==> src/rtl/rr_mem_port_arbiter.sv <==
`default_nettype none
// ============================================================================
// Module      : rr_mem_port_arbiter
// Description : Round-robin arbiter sharing one memory request port among
//               1<<LG_N requesters, holding each grant for a whole
//               request/response transaction.  Optional macro
//               ARB_WAIT_CNT_EN enables the starved-cycle counter.
// Revision    : 1.0 - initial release
// ============================================================================
module rr_mem_port_arbiter #(
    parameter int LG_N   = 2,
    parameter int WAIT_W = 32
) (
    input  logic                   clk,
    input  logic                   rst,
    input  logic [(1<<LG_N)-1:0]   req_valid,
    output logic [(1<<LG_N)-1:0]   req_ready,
    output logic                   mem_req_valid,
    output logic [LG_N-1:0]        mem_req_id,
    input  logic                   mem_req_ready,
    input  logic                   mem_rsp_valid,
    output logic [(1<<LG_N)-1:0]   rsp_valid,
    output logic                   busy,
    output logic                   protocol_err,
    output logic [WAIT_W-1:0]      wait_cycles
);

    localparam int c_num_req = 1 << LG_N;
    localparam logic [c_num_req-1:0] c_one = {{(c_num_req-1){1'b0}}, 1'b1};

    localparam logic [1:0] c_st_idle  = 2'd0;
    localparam logic [1:0] c_st_issue = 2'd1;
    localparam logic [1:0] c_st_wait  = 2'd2;

    logic [1:0]      r_state;
    logic [1:0]      w_next_state;
    logic [LG_N-1:0] r_ptr;
    logic [LG_N-1:0] r_id;
    logic            r_protocol_err;

    logic [LG_N-1:0] w_winner;
    logic [LG_N-1:0] w_idx;
    logic            w_found;
    logic            w_rsp_route;
    logic            w_accept_pt;
    logic            w_accept;
    logic            w_unexpected_rsp;

    // Rotating-priority scan starting at r_ptr; LG_N-bit addition wraps mod N.
    always_comb begin
        w_winner = r_ptr;
        w_idx    = '0;
        w_found  = 1'b0;
        for (int k = 0; k < c_num_req; k++) begin
            w_idx = r_ptr + LG_N'(k);
            if (!w_found && req_valid[w_idx]) begin
                w_winner = w_idx;
                w_found  = 1'b1;
            end
        end
    end

    // A response completes the transaction in WAIT, or in ISSUE when the
    // request is accepted in the same cycle (zero-latency memory).
    assign w_rsp_route = !rst && mem_rsp_valid &&
                         ((r_state == c_st_wait) ||
                          ((r_state == c_st_issue) && mem_req_ready));

    assign w_accept_pt = !rst && ((r_state == c_st_idle) || w_rsp_route);
    assign w_accept    = w_accept_pt && w_found;

    assign w_unexpected_rsp = mem_rsp_valid &&
                              ((r_state == c_st_idle) ||
                               ((r_state == c_st_issue) && !mem_req_ready));

    always_ff @(posedge clk) begin
        if (rst) begin
            r_state        <= c_st_idle;
            r_ptr          <= '0;
            r_id           <= '0;
            r_protocol_err <= 1'b0;
        end else begin
            r_state <= w_next_state;
            if (w_accept) begin
                r_id  <= w_winner;
                r_ptr <= w_winner + LG_N'(1);
            end
            if (w_unexpected_rsp) begin
                r_protocol_err <= 1'b1;
            end
        end
    end

    always_comb begin
        w_next_state = r_state;
        case (r_state)
            c_st_idle: begin
                w_next_state = w_accept ? c_st_issue : c_st_idle;
            end
            c_st_issue: begin
                if (mem_req_ready) begin
                    if (mem_rsp_valid) begin
                        w_next_state = w_accept ? c_st_issue : c_st_idle;
                    end else begin
                        w_next_state = c_st_wait;
                    end
                end
            end
            c_st_wait: begin
                if (mem_rsp_valid) begin
                    w_next_state = w_accept ? c_st_issue : c_st_idle;
                end
            end
            default: begin
                w_next_state = c_st_idle;
            end
        endcase
    end

    always_comb begin
        req_ready     = w_accept ? (c_one << w_winner) : '0;
        rsp_valid     = w_rsp_route ? (c_one << r_id) : '0;
        mem_req_valid = !rst && (r_state == c_st_issue);
        mem_req_id    = r_id;
        busy          = !rst && (r_state != c_st_idle);
        protocol_err  = r_protocol_err;
    end

`ifdef ARB_WAIT_CNT_EN
    logic [c_num_req-1:0] w_starved;
    logic [LG_N:0]        w_pop;
    logic [WAIT_W:0]      w_sum;
    logic [WAIT_W-1:0]    r_wait;

    assign w_starved = req_valid & ~req_ready;

    always_comb begin
        w_pop = '0;
        for (int k = 0; k < c_num_req; k++) begin
            w_pop = w_pop + {{LG_N{1'b0}}, w_starved[k]};
        end
    end

    // One extra bit catches overflow so the counter can pin at all-ones.
    assign w_sum = {1'b0, r_wait} + {{(WAIT_W-LG_N){1'b0}}, w_pop};

    always_ff @(posedge clk) begin
        if (rst) begin
            r_wait <= '0;
        end else if (w_sum[WAIT_W]) begin
            r_wait <= '1;
        end else begin
            r_wait <= w_sum[WAIT_W-1:0];
        end
    end

    assign wait_cycles = r_wait;
`else
    assign wait_cycles = '0;
`endif

endmodule
`default_nettype wire

==> config.mk <==
export PLATFORM = asap7
export DESIGN_NAME = rr_mem_port_arbiter
export DESIGN_NICKNAME = d
export VERILOG_FILES = /design/src/rtl/rr_mem_port_arbiter.sv
export SDC_FILE = /design/constraint.sdc
export NUM_CORES = 1
export LEC_CHECK = 0
export BUFFER_PORTS_ARGS = -buffer_cell BUFx2_ASAP7_75t_R
export CAP_MARGIN = 15
export CORE_MARGIN = 1
export CORE_UTILIZATION = 45
export CORNER = BC
export DETAILED_ROUTE_END_ITERATION = 7
export PLACE_DENSITY = 0.94
export RECOVER_POWER = 100
export SETUP_SLACK_MARGIN = 40.0
export SYNTH_ARGS = -nofsm -noshare
export SYNTH_HDL_FRONTEND = slang
export SYNTH_SLANG_ARGS = --single-unit
==> constraint.sdc <==
# times in ps, capacitances in fF
create_clock -name clk -period 286 [get_ports clk]
set_clock_uncertainty 20 [all_clocks]
set_input_delay 14.3 -clock clk [delete_from_list [all_inputs] [get_ports clk]]
set_output_delay 14.3 -clock clk [all_outputs]
set_load 2 [all_outputs]
==> metrics.md, run 1 <==
| Metric | Value |
|---|---|
| Xor and xnor fraction of the mapped netlist area | `1.66%` |
| M3 wire length | `77 um` |
| Sequential fraction of the synthesis area | `21.1%` |
| # setup viols final | `0` |
| Critical path class | `flip-flop to output port` |
| DR top layer | `M5` |
| Pwr per Cell Area | `11200 nW/um2` |
| Share of the synthesized area in the top cell type | `24.2%` |
| # diodes | `0` |
| FP Rows | `16` |
| Fill count | `135` |
| CTS buffer count | `3` |
| Synth top cells by count | `BUFx2, INVx1, OA21x2` |
| WL M4 | `33 um` |
| Family with the most delay on the worst path | `compound AO/OA/AOI/OAI gates` |
| Max Cap Viol | `0` |
| Dpl ws | `90.7 ps` |
| Die span in y | `6.63 um` |
| Clock Tree Root | `BUFx2` |
| All-Layer GR Usage | `5.27%` |
| Simple-gate share of the synthesized area | `19.6%` |
| Post-Synthesis Cells | `99` |
| Flop pwr share | `35.5%` |
| Max-slew violation count | `0` |
| Gate power share | `39.4%` |
| Port buffer count | `20` |
| Crit path DAT | `192 ps` |
| Grt ovf | `0` |
| Top post-synthesis cells by area | `BUFx2, DFFHQNx1, OA21x2, INVx1, AND2x2` |
| Worst min-delay path class | `input port to flip-flop` |
| H-tree depth | `1` |
| CTS Buffer Depth | `2` |
| Largest family of logic cells by synthesized area | `buffers and inverters` |
| Post-synthesis adder-cell area fraction | `0%` |
| DP Cell Count | `150` |
| Area grow syn2layout | `21.4%` |
| DR WL/cell | `1.19 um` |
| Via density per instance | `4.93` |
| Worst slew pin tran | `37.5 ps` |
| Kind of end point of the critical path | `output port` |
| Async set-reset flop share out of synthesis | `0%` |
| M2 Routed Length | `57 um` |
| Synth area leader | `BUFx2` |
| Final ANT Viol Nets | `0` |
| Unrepaired setup endpoints after global routing | `false` |
| Synthesized area | `9.65 um2` |
| Clock period minus worst slack | `227 ps` |
| Vias | `784` |
| LEAKAGE | `5.84 nW` |
| Data required, critical path | `252 ps` |
| Post-CTS sizing | `0` |
| Critical path's largest stage delay | `44 ps` |
| Fmax | `4410 MHz` |
| Average cell area after synthesis | `0.0975 um2` |
| Setup ws final | `59.2 ps` |
| Drt first pass iters | `2` |
| Setup total negative slack | `0 ps` |
| Sw Ratio | `35.6%` |
| Final #Nets | `136` |
| Largest net degree at the start of global routing | `8` |
| Clock power frac | `25.0%` |
| Peak fanout along the critical path | `4` |
| Worst-skew pair later-pin latency | `27 ps` |
| I/O pins | `53` |
| Worst-path cell chain | `INVx1 -> AO22x1 -> AO222x2 -> NOR2x1 -> AND2x2 -> BUFx2` |
| CTS tree | `built` |
| Worst setup SP type | `flip-flop` |
| GPL Wtd Cong | `0.474` |
| First-pass GRT wire length | `300 um` |
| Hpwl dp | `163 um` |
| Post-synthesis compound-gate area fraction | `26.6%` |
| Outcome | `finished, final reports clean` |
| Top-count cell post-synth | `BUFx2` |
| Period utilisation layout | `79.3%` |
| Internal | `84.3 uW` |
| Ys flop type | `DFFHQNx1` |
| Drt initial violations | `7` |
| NetSw | `46.5 uW` |
| Die X | `6.63 um` |
| Die footprint | `44.0 um2` |
| Initial Util | `48.7%` |
| Synthesized flop and latch total | `7` |
| VDD IR-drop max | `3.50 mV` |
| Setup Buffers After CTS | `0` |
| Core area | `19.8 um2` |
| Total wire length | `189 um` |
| Yosys warning count | `1` |
| Share of cells above drive strength 1 | `38.6%` |
| Netlist cell types | `23` |
| Clock Sinks | `7` |
| DRC viols | `0` |
| WP buf/inv | `2` |
| Hold Buf Count CTS | `5` |
| Number of cells in the finished layout apart from fillers | `159` |
| CP max-delay cell | `DFFHQNx1` |
| Vias in the first global route | `799` |
| Endpoints failing hold | `0` |
| Slew HR | `88.3%` |
| Clock transition at the registers of the reported paths | `11 ps` |
[path summary, 6_finish.rpt]
path	from	endpoint	slack [ps]	cells after the start
worst max-delay path	r_ptr[1]$_SDFFE_PP0P_	req_ready[1]	59	6
worst min-delay path	mem_req_ready	r_state[0]$_SDFFE_PP0P_	2	4
worst max register to register	r_ptr[0]$_SDFFE_PP0P_	r_ptr[1]$_SDFFE_PP0P_	103	5
worst min register to register	protocol_err$_SDFFE_PP0P_	protocol_err$_SDFFE_PP0P_	27	2
[per-layer routing]
layer | vias to the layer above | global-route usage [%]
M7 | - | 0
M6 | 0 | 0
M5 | 0 | 4.52
M4 | 31 | 4.61
M3 | 65 | 9.06
M2 | 369 | 8.40
M1 | 319 | -
[final cells by class]
class | count | area, um2 | share of cell area [%]
Multi-Input combinational cell | 45 | 4.62 | 39.4
Tie cell | 32 | 1.40 | 11.9
Inverter | 14 | 0.612 | 5.22
Clock buffer | 4 | 0.292 | 2.49
Sequential cell | 7 | 2.04 | 17.4
Timing Repair Buffer | 25 | 1.82 | 15.5
Tap cell | 32 | 0.933 | 7.96
[power groups by stage]
stage               Sequential [mW]  Combinational, mW  Clock [mW]
floorplan                    0.0469             0.0482           0
global placement             0.0473             0.0490           0
detailed placement           0.0474             0.0494           0
CTS                          0.0464             0.0514      0.0331
global route                 0.0468             0.0541      0.0343
finish                       0.0465             0.0516      0.0327
[sequential cells by signal, indices dropped and copies added, names as in the netlist]
name,cells
mem_req_id,2
r_ptr,2
protocol_err,1
r_state,2
[metrics by stage]
step                total power [mW]  utilization [%]  instance area [um2]  hold slack [ps]
floorplan                     0.0951                -                 11.0            -10.4
global placement              0.0963             55.8                 11.1             6.74
detailed placement            0.0968             55.8                 11.1             7.09
CTS                            0.131             59.1                 11.7            0.905
global route                   0.135             59.1                 11.7             1.14
finish                         0.131             59.1                 11.7             1.67
[cell usage in the layout, fill, tap and decap left out]
cell type  netlist  routed
BUFx2           32      29
DFFHQNx1         7       7
OR4x1            1       1
AND4x1           1       1
OR2x2            1       1
TIELOx1          1      32
OR4x2            1       1
INVx1           14      14
AOI211x1         1       1
XOR2x2           1       1
AND2x2           6       6
OAI21x1          1       1
AO22x1           3       3
NAND2x1          1       1
OR3x1            2       2
OA211x2          1       1
NOR2x1           3       3
AOI21x1          1       1
OA21x2           9       9
AO32x1           1       1
AND3x1           5       5
AO222x2          1       1
AO21x1           5       5
[tightest hold or removal path, stage by stage]
cell and delay, ps:
BUFx2 10, BUFx2 13, INVx1 8, AO21x1 16
[cell families (layout without fill, tap and decap cells)]
family,after synthesis,count (layout)
XOR/XNOR,1,1
AO/OA/AOI/OAI,23,23
other,1,32
flip-flops,7,7
AND/OR/NAND/NOR,21,21
buffers and inverters,46,43
(Power assumes the default switching activity.)
==> run 2, diff against run 1 <==
--- a/config.mk
+++ b/config.mk
@@ -8,10 +8,10 @@
 export BUFFER_PORTS_ARGS = -buffer_cell BUFx2_ASAP7_75t_R
 export CAP_MARGIN = 15
 export CORE_MARGIN = 1
-export CORE_UTILIZATION = 45
+export CORE_UTILIZATION = 42
 export CORNER = BC
 export DETAILED_ROUTE_END_ITERATION = 7
-export PLACE_DENSITY = 0.94
+export PLACE_DENSITY = 0.89
 export RECOVER_POWER = 100
 export SETUP_SLACK_MARGIN = 40.0
 export SYNTH_ARGS = -nofsm -noshare
==> constraint.sdc (replaced) <==
# times in ps, capacitances in fF
create_clock -name clk -period 220 [get_ports clk]
set_clock_uncertainty 20 [all_clocks]
set_input_delay 11 -clock clk [delete_from_list [all_inputs] [get_ports clk]]
set_output_delay 11 -clock clk [all_outputs]
set_load 2 [all_outputs]
==> run 2 against run 1 <==
Effect of this change:
- worst setup slack got worse by 53 ps
- critical path type unchanged
- highest routed layer unchanged
- register-to-register slack got worse by 75 ps
- cell count increased by 9.4%
==> metrics.md, run 2 (synthesized netlist as in run 1, its figures left out) <==
| Metric | Value |
|---|---|
| Max Cap Viol | `0 (unchanged)` |
| Largest net degree at the start of global routing | `8 (unchanged)` |
| Vias in the first global route | `873 (+9.3%)` |
| Worst setup SP type | `flip-flop` |
| Port buffer count | `20 (unchanged)` |
| Peak fanout along the critical path | `4 (unchanged)` |
| Die footprint | `46.1 um2 (+4.9%)` |
| Final hold slack | `0.708 ps (-0.965 ps)` |
| First-pass GRT wire length | `339 um (+13%)` |
| Share of cells above drive strength 1 | `47.9% (+9.3 points)` |
| Die span in y | `6.79 um (+2.4%)` |
| Hold path cells | `4 (unchanged)` |
| Gate power share | `45.0% (+5.6 points)` |
| Max-slew violation count | `0 (unchanged)` |
| NetSw | `66.2 uW (+42%)` |
| Critical path's largest stage delay | `45 ps (about the same)` |
| Endpoints failing hold | `0 (unchanged)` |
| # setup viols final | `0 (unchanged)` |
| Period utilisation layout | `97.0%` |
| Final #Nets | `149 (+9.6%)` |
| FP Rows | `17 (+1)` |
| Hpwl dp | `177 um (+8.4%)` |
| Drt initial violations | `11 (+4)` |
| Commonest cells after routing, fill and taps aside | `TIELOx1, BUFx2, INVx1, BUFx3, OA21x2` |
| WL M4 | `32 um (-3.0%)` |
| Crit path DAT | `182 ps (-10 ps)` |
| Critical path class | `flip-flop to output port` |
| # diodes | `0 (unchanged)` |
| LEAKAGE | `6.99 nW (+20%)` |
| CTS tree | `built` |
| CTS Buffer Depth | `2 (unchanged)` |
| GPL Wtd Cong | `0.476 (+0.34%)` |
| Drt first pass iters | `3 (+1)` |
| Flop pwr share | `31.8% (-3.7 points)` |
| Clock Tree Root | `BUFx2` |
| Worst-path cell chain | `OR3x1 -> AO32x1 -> AO21x2 -> INVx2 -> AND3x1 -> BUFx3` |
| DR WL/cell | `1.30 um (+9.8%)` |
| VDD IR-drop max | `5.27 mV (+51%)` |
| Internal | `120 uW (+43%)` |
| Clock transition at the registers of the reported paths | `12 ps (about the same)` |
| Pwr per Cell Area | `14400 nW/um2 (+29%)` |
| Setup total negative slack | `0 ps (unchanged)` |
| Kind of end point of the critical path | `output port` |
| Fill count | `137 (+1.5%)` |
| Initial Util | `44.3% (-4.4 points)` |
| M2 Routed Length | `69 um (+21%)` |
| Fmax | `4690 MHz` |
| Worst-skew pair later-pin latency | `27 ps (about the same)` |
| Final ANT Viol Nets | `0 (unchanged)` |
| Area of the multi-input gates | `4.69 um2 (+1.6%)` |
| Die X | `6.79 um (+2.4%)` |
| Core area | `21.8 um2 (+10%)` |
| I/O pins | `53 (unchanged)` |
| Clock power frac | `23.1% (-1.9 points)` |
| Outcome | `finished, final reports clean` |
| Clock period minus worst slack | `213 ps` |
| Worst min-delay path class | `input port to flip-flop` |
| Worst R2R Path Depth | `6 (+1)` |
| H-tree depth | `1 (unchanged)` |
| Slew HR | `88.7% (+0.44 points)` |
| Sw Ratio | `35.5% (-0.048 points)` |
| Total wire length | `227 um (+20%)` |
| CP max-delay cell | `DFFHQNx1` |
| All-Layer GR Usage | `6.00% (+0.73 points)` |
| Clock Sinks | `7 (unchanged)` |
| Via density per instance | `4.87 (-1.3%)` |
| CTS buffer count | `3 (unchanged)` |
| DRC viols | `0 (unchanged)` |
| Data required, critical path | `189 ps (-63 ps)` |
| Worst slew pin tran | `36.1 ps (-1.40 ps)` |
| Area grow syn2layout | `34.6%` |
| M3 wire length | `101 um (+31%)` |
| Unrepaired setup endpoints after global routing | `true` |
| Vias | `847 (+8.0%)` |
| Grt ovf | `0 (unchanged)` |
| Sequential cell area | `2.04 um2 (unchanged)` |
run 2: cell count changes in the layout (fill, tap and decap cells not counted):
cell,before,now
AO21x1,5,4
NOR2x2,0,1
INVx2,0,3
NOR2x1,3,2
INVx1,14,11
BUFx2,29,32
BUFx3,0,10
AO21x2,0,1
run 2: metrics by stage:
| stage | instances | total power [mW] | utilization, % | area [um2] | worst slack (ps) |
|---|---|---|---|---|---|
| 2_1_floorplan | 130 | 0.124 | - | 11.0 | 39.0 |
| 3_3_place_gp | 152 | 0.125 | 51.0 | 11.1 | 32.8 |
| 3_5_place_dp | 152 | 0.127 | 51.0 | 11.1 | 26.9 |
| 4_1_cts | 171 | 0.183 | 59.0 | 12.9 | 6.41 |
| 5_1_grt | 174 | 0.192 | 59.6 | 13.0 | 1.72 |
| 6_report | 174 | 0.186 | 59.6 | 13.0 | 6.66 |
run 2: timing repair:
action,4_1_cts,5_1_grt
gates resized for setup,12,1
hold buffers,6,0
setup endpoints to repair,9,9
pin swaps,12,6
endpoints found under the hold margin,5,0
setup buffers,9,3
run 2: critical path, delay by kind of cell, from the launching register on:
family | cells | cell delay (ps)
compound gates | 2 | 44
simple gates | 2 | 42
buf+inv | 2 | 23
flops | 1 | 45
run 2: worst paths after layout:
path / start / to / slack (ps)
worst max register to register: r_ptr[1]$_SDFFE_PP0P_ / r_ptr[1]$_SDFFE_PP0P_ / 28
worst min register to register: protocol_err$_SDFFE_PP0P_ / protocol_err$_SDFFE_PP0P_ / 27
worst max-delay path: r_ptr[1]$_SDFFE_PP0P_ / req_ready[2] / 7
worst min-delay path: mem_rsp_valid / r_state[1]$_SDFFE_PP0P_ / 0.7
run 2: cell type report:
type                    count  area share (%)
multi-input cells          45            36.1
repair buffers             38            22.4
flip-flops and latches      7            15.7
tie cells                  32            10.8
well taps                  34            7.63
inverters                  14            5.05
clock buffers               4            2.24
run 2: routing by layer:
metal | part of all wire, % | track usage, % | vias up
M1 | - | - | 345
M2 | 30 | 9.45 | 410
M3 | 44 | 12.1 | 62
M4 | 14 | 4.19 | 30
M5 | 10 | 3.80 | 0
M6 | 0 | 0 | 0
M7 | 0 | 0 | -
run 2: power by group through the flow:
stage / sequential, mW / clock (mW) / combinational [mW]
floorplan: 0.0610 / 0 / 0.0626
global placement: 0.0614 / 0 / 0.0639
detailed placement: 0.0617 / 0 / 0.0649
CTS: 0.0593 / 0.0432 / 0.0805
global route: 0.0597 / 0.0452 / 0.0873
finish: 0.0593 / 0.0432 / 0.0839
==> run 3, diff against run 2 <==
--- a/config.mk
+++ b/config.mk
@@ -6,7 +6,8 @@
 export NUM_CORES = 1
 export LEC_CHECK = 0
 export BUFFER_PORTS_ARGS = -buffer_cell BUFx2_ASAP7_75t_R
-export CAP_MARGIN = 15
+export CAP_MARGIN = 5
+export CORE_ASPECT_RATIO = 0.75
 export CORE_MARGIN = 1
 export CORE_UTILIZATION = 42
 export CORNER = BC
==> run 3 against run 2 <==
Effect of this change:
- clock-buffer cell count is the same
- sequential cell count is the same
- core utilization shrank 0.47 points
- critical path depth is the same
- die area grew 0.44%
- sequential share of layout area shrank 0.12 points
- first-iteration DRC count grew 82%
- sequential power grew 1%
- via count grew 0.83%
- largest power group unchanged
- highest routed layer unchanged
==> metrics.md, run 3 (synthesized netlist as in run 1, its figures left out) <==
| Metric | Value |
|---|---|
| Commonest cells after routing, fill and taps aside | `BUFx2, TIELOx1, INVx1, BUFx3, OA21x2` |
| Slew HR | `88.7% (about the same)` |
| Setup total negative slack | `0 ps (unchanged)` |
| M2 Routed Length | `68 um (-1.4%)` |
| Crit path DAT | `180 ps (-2 ps)` |
| Final hold slack | `6.51 ps (+5.80 ps)` |
| Share of cells above drive strength 1 | `49.0% (+1.1 points)` |
| CTS tree | `built` |
| Drt initial violations | `20 (+9)` |
| GPL Wtd Cong | `0.499 (+4.8%)` |
| WL M4 | `29 um (-9.4%)` |
| Pwr per Cell Area | `14500 nW/um2 (+0.98%)` |
| Clock transition at the registers of the reported paths | `11 ps (about the same)` |
| Total wire length | `217 um (-4.4%)` |
| Port buffer count | `20 (unchanged)` |
| DR top layer | `M5` |
| Die footprint | `46.3 um2 (+0.44%)` |
| Worst-skew pair later-pin latency | `27 ps (about the same)` |
| Die X | `7.54 um (+11%)` |
| Max Cap Viol | `0 (unchanged)` |
| Vias in the first global route | `940 (+7.7%)` |
| H-tree depth | `1 (unchanged)` |
| CTS Buffer Depth | `2 (unchanged)` |
| Data required, critical path | `189 ps (about the same)` |
| CTS buffer count | `3 (unchanged)` |
| Most common cell after layout, fill and taps aside | `BUFx2` |
| Clock period minus worst slack | `211 ps (-2.40 ps)` |
| Vias | `854 (+0.83%)` |
| Initial Util | `43.3% (-0.98 points)` |
| # setup viols final | `0 (unchanged)` |
| LEAKAGE | `7.30 nW (+4.5%)` |
| Die span in y | `6.15 um (-9.5%)` |
| Fmax | `4740 MHz (+1.1%)` |
| Max-slew violation count | `0 (unchanged)` |
| Sequential cell area | `2.06 um2 (+0.71%)` |
| M3 wire length | `96 um (-5.0%)` |
| # diodes | `0 (unchanged)` |
| FP Rows | `15 (-2)` |
| Final #Nets | `152 (+2.0%)` |
| Family with the most delay on the worst path | `compound AO/OA/AOI/OAI gates` |
| Clock Sinks | `7 (unchanged)` |
| Area of the multi-input gates | `4.69 um2 (unchanged)` |
| Final ANT Viol Nets | `0 (unchanged)` |
| Largest net degree at the start of global routing | `8 (unchanged)` |
| Peak fanout along the critical path | `4 (unchanged)` |
| Worst-path cell chain | `OR3x1 -> AO32x1 -> AO21x1 -> INVx2 -> AND3x1 -> BUFx3` |
| Drt first pass iters | `2 (-1)` |
| Grt ovf | `0 (unchanged)` |
| CP max-delay cell | `DFFHQNx1` |
| Clock Tree Root | `BUFx2` |
| Core area | `22.3 um2 (+2.3%)` |
| Worst setup SP type | `flip-flop` |
| Area grow syn2layout | `36.6%` |
| Hpwl dp | `167 um (-5.6%)` |
| VDD IR-drop max | `6.44 mV (+22%)` |
| DRC viols | `0 (unchanged)` |
| Endpoints failing hold | `0 (unchanged)` |
| All-Layer GR Usage | `5.89% (-0.11 points)` |
| DR WL/cell | `1.25 um (-3.9%)` |
| Kind of end point of the critical path | `output port` |
| WP buf/inv | `2 (unchanged)` |
| Via density per instance | `4.94 (+1.4%)` |
| First-pass GRT wire length | `345 um (+1.8%)` |
| Worst min-delay path class | `input port to flip-flop` |
| Fill count | `133 (-2.9%)` |
| Outcome | `finished, final reports clean` |
| Critical path's largest stage delay | `43 ps (-2 ps)` |
| Worst slew pin tran | `36.0 ps (-0.0832 ps)` |
| I/O pins | `53 (unchanged)` |
| Critical path class | `flip-flop to output port` |
| Unrepaired setup endpoints after global routing | `true` |
| Period utilisation layout | `95.9% (-1.1 points)` |
==> run 3: through the flow <==
stage          cells  util (%)  power (mW)  setup slack [ps]  area, um2
2_1_floorplan    130         -       0.124              39.0       11.0
3_3_place_gp     148      49.3       0.125              32.4       11.0
3_5_place_dp     148      49.3       0.126              28.8       11.0
4_1_cts          171      59.3       0.191              11.8       13.2
5_1_grt          173      59.1       0.198              3.88       13.2
6_report         173      59.1       0.191              9.07       13.2
==> run 3: repair_timing <==
action	4_1_cts	5_1_grt
gates resized for setup	15	1
hold buffers	7	0
pin swaps	12	7
gates cloned	0	0
setup buffers	12	2
endpoints found under the setup margin	9	10
endpoints found under the hold margin	5	0
==> run 3: worst paths after layout <==
path / start / to / slack (ps) / cells after the start
worst min-delay path: rst / mem_req_id[0]$_SDFFE_PP0P_ / 7 / 4
worst max register to register: r_ptr[0]$_SDFFE_PP0P_ / r_ptr[1]$_SDFFE_PP0P_ / 18 / 6
worst min register to register: protocol_err$_SDFFE_PP0P_ / protocol_err$_SDFFE_PP0P_ / 26 / 2
worst max-delay path: r_ptr[1]$_SDFFE_PP0P_ / req_ready[2] / 9 / 6
==> run 3: final cells by class <==
cell class / instances / share of cell area [%]
Multi-Input combinational cell: 45 / 35.6
Timing Repair Buffer: 41 / 24.4
Sequential cell: 7 / 15.6
Tie cell: 32 / 10.6
Tap cell: 30 / 6.64
Inverter: 14 / 4.87
Clock buffer: 4 / 2.21
==> run 3: power breakdown <==
group          internal (mW)  switching (mW)  total, mW
Combinational         0.0459          0.0428     0.0887
Clock                 0.0239          0.0184     0.0423
Sequential            0.0552         0.00479     0.0600
Total                  0.125          0.0660      0.191
==> run 3: layer usage <==
layer | track usage, % | vias up
M5 | 3.33 | 0
M1 | - | 351
M3 | 11.7 | 74
M4 | 4.69 | 35
M6 | 0 | 0
M2 | 9.56 | 394
M7 | 0 | -
==> run 3: worst reg2reg max path, stage by stage (launching register included) <==
cell	delay, ps
DFFHQNx2	48
AO22x1	25
AO222x2	34
BUFx2	19
BUFx6f	13
XOR2x2	22
OA21x2	15
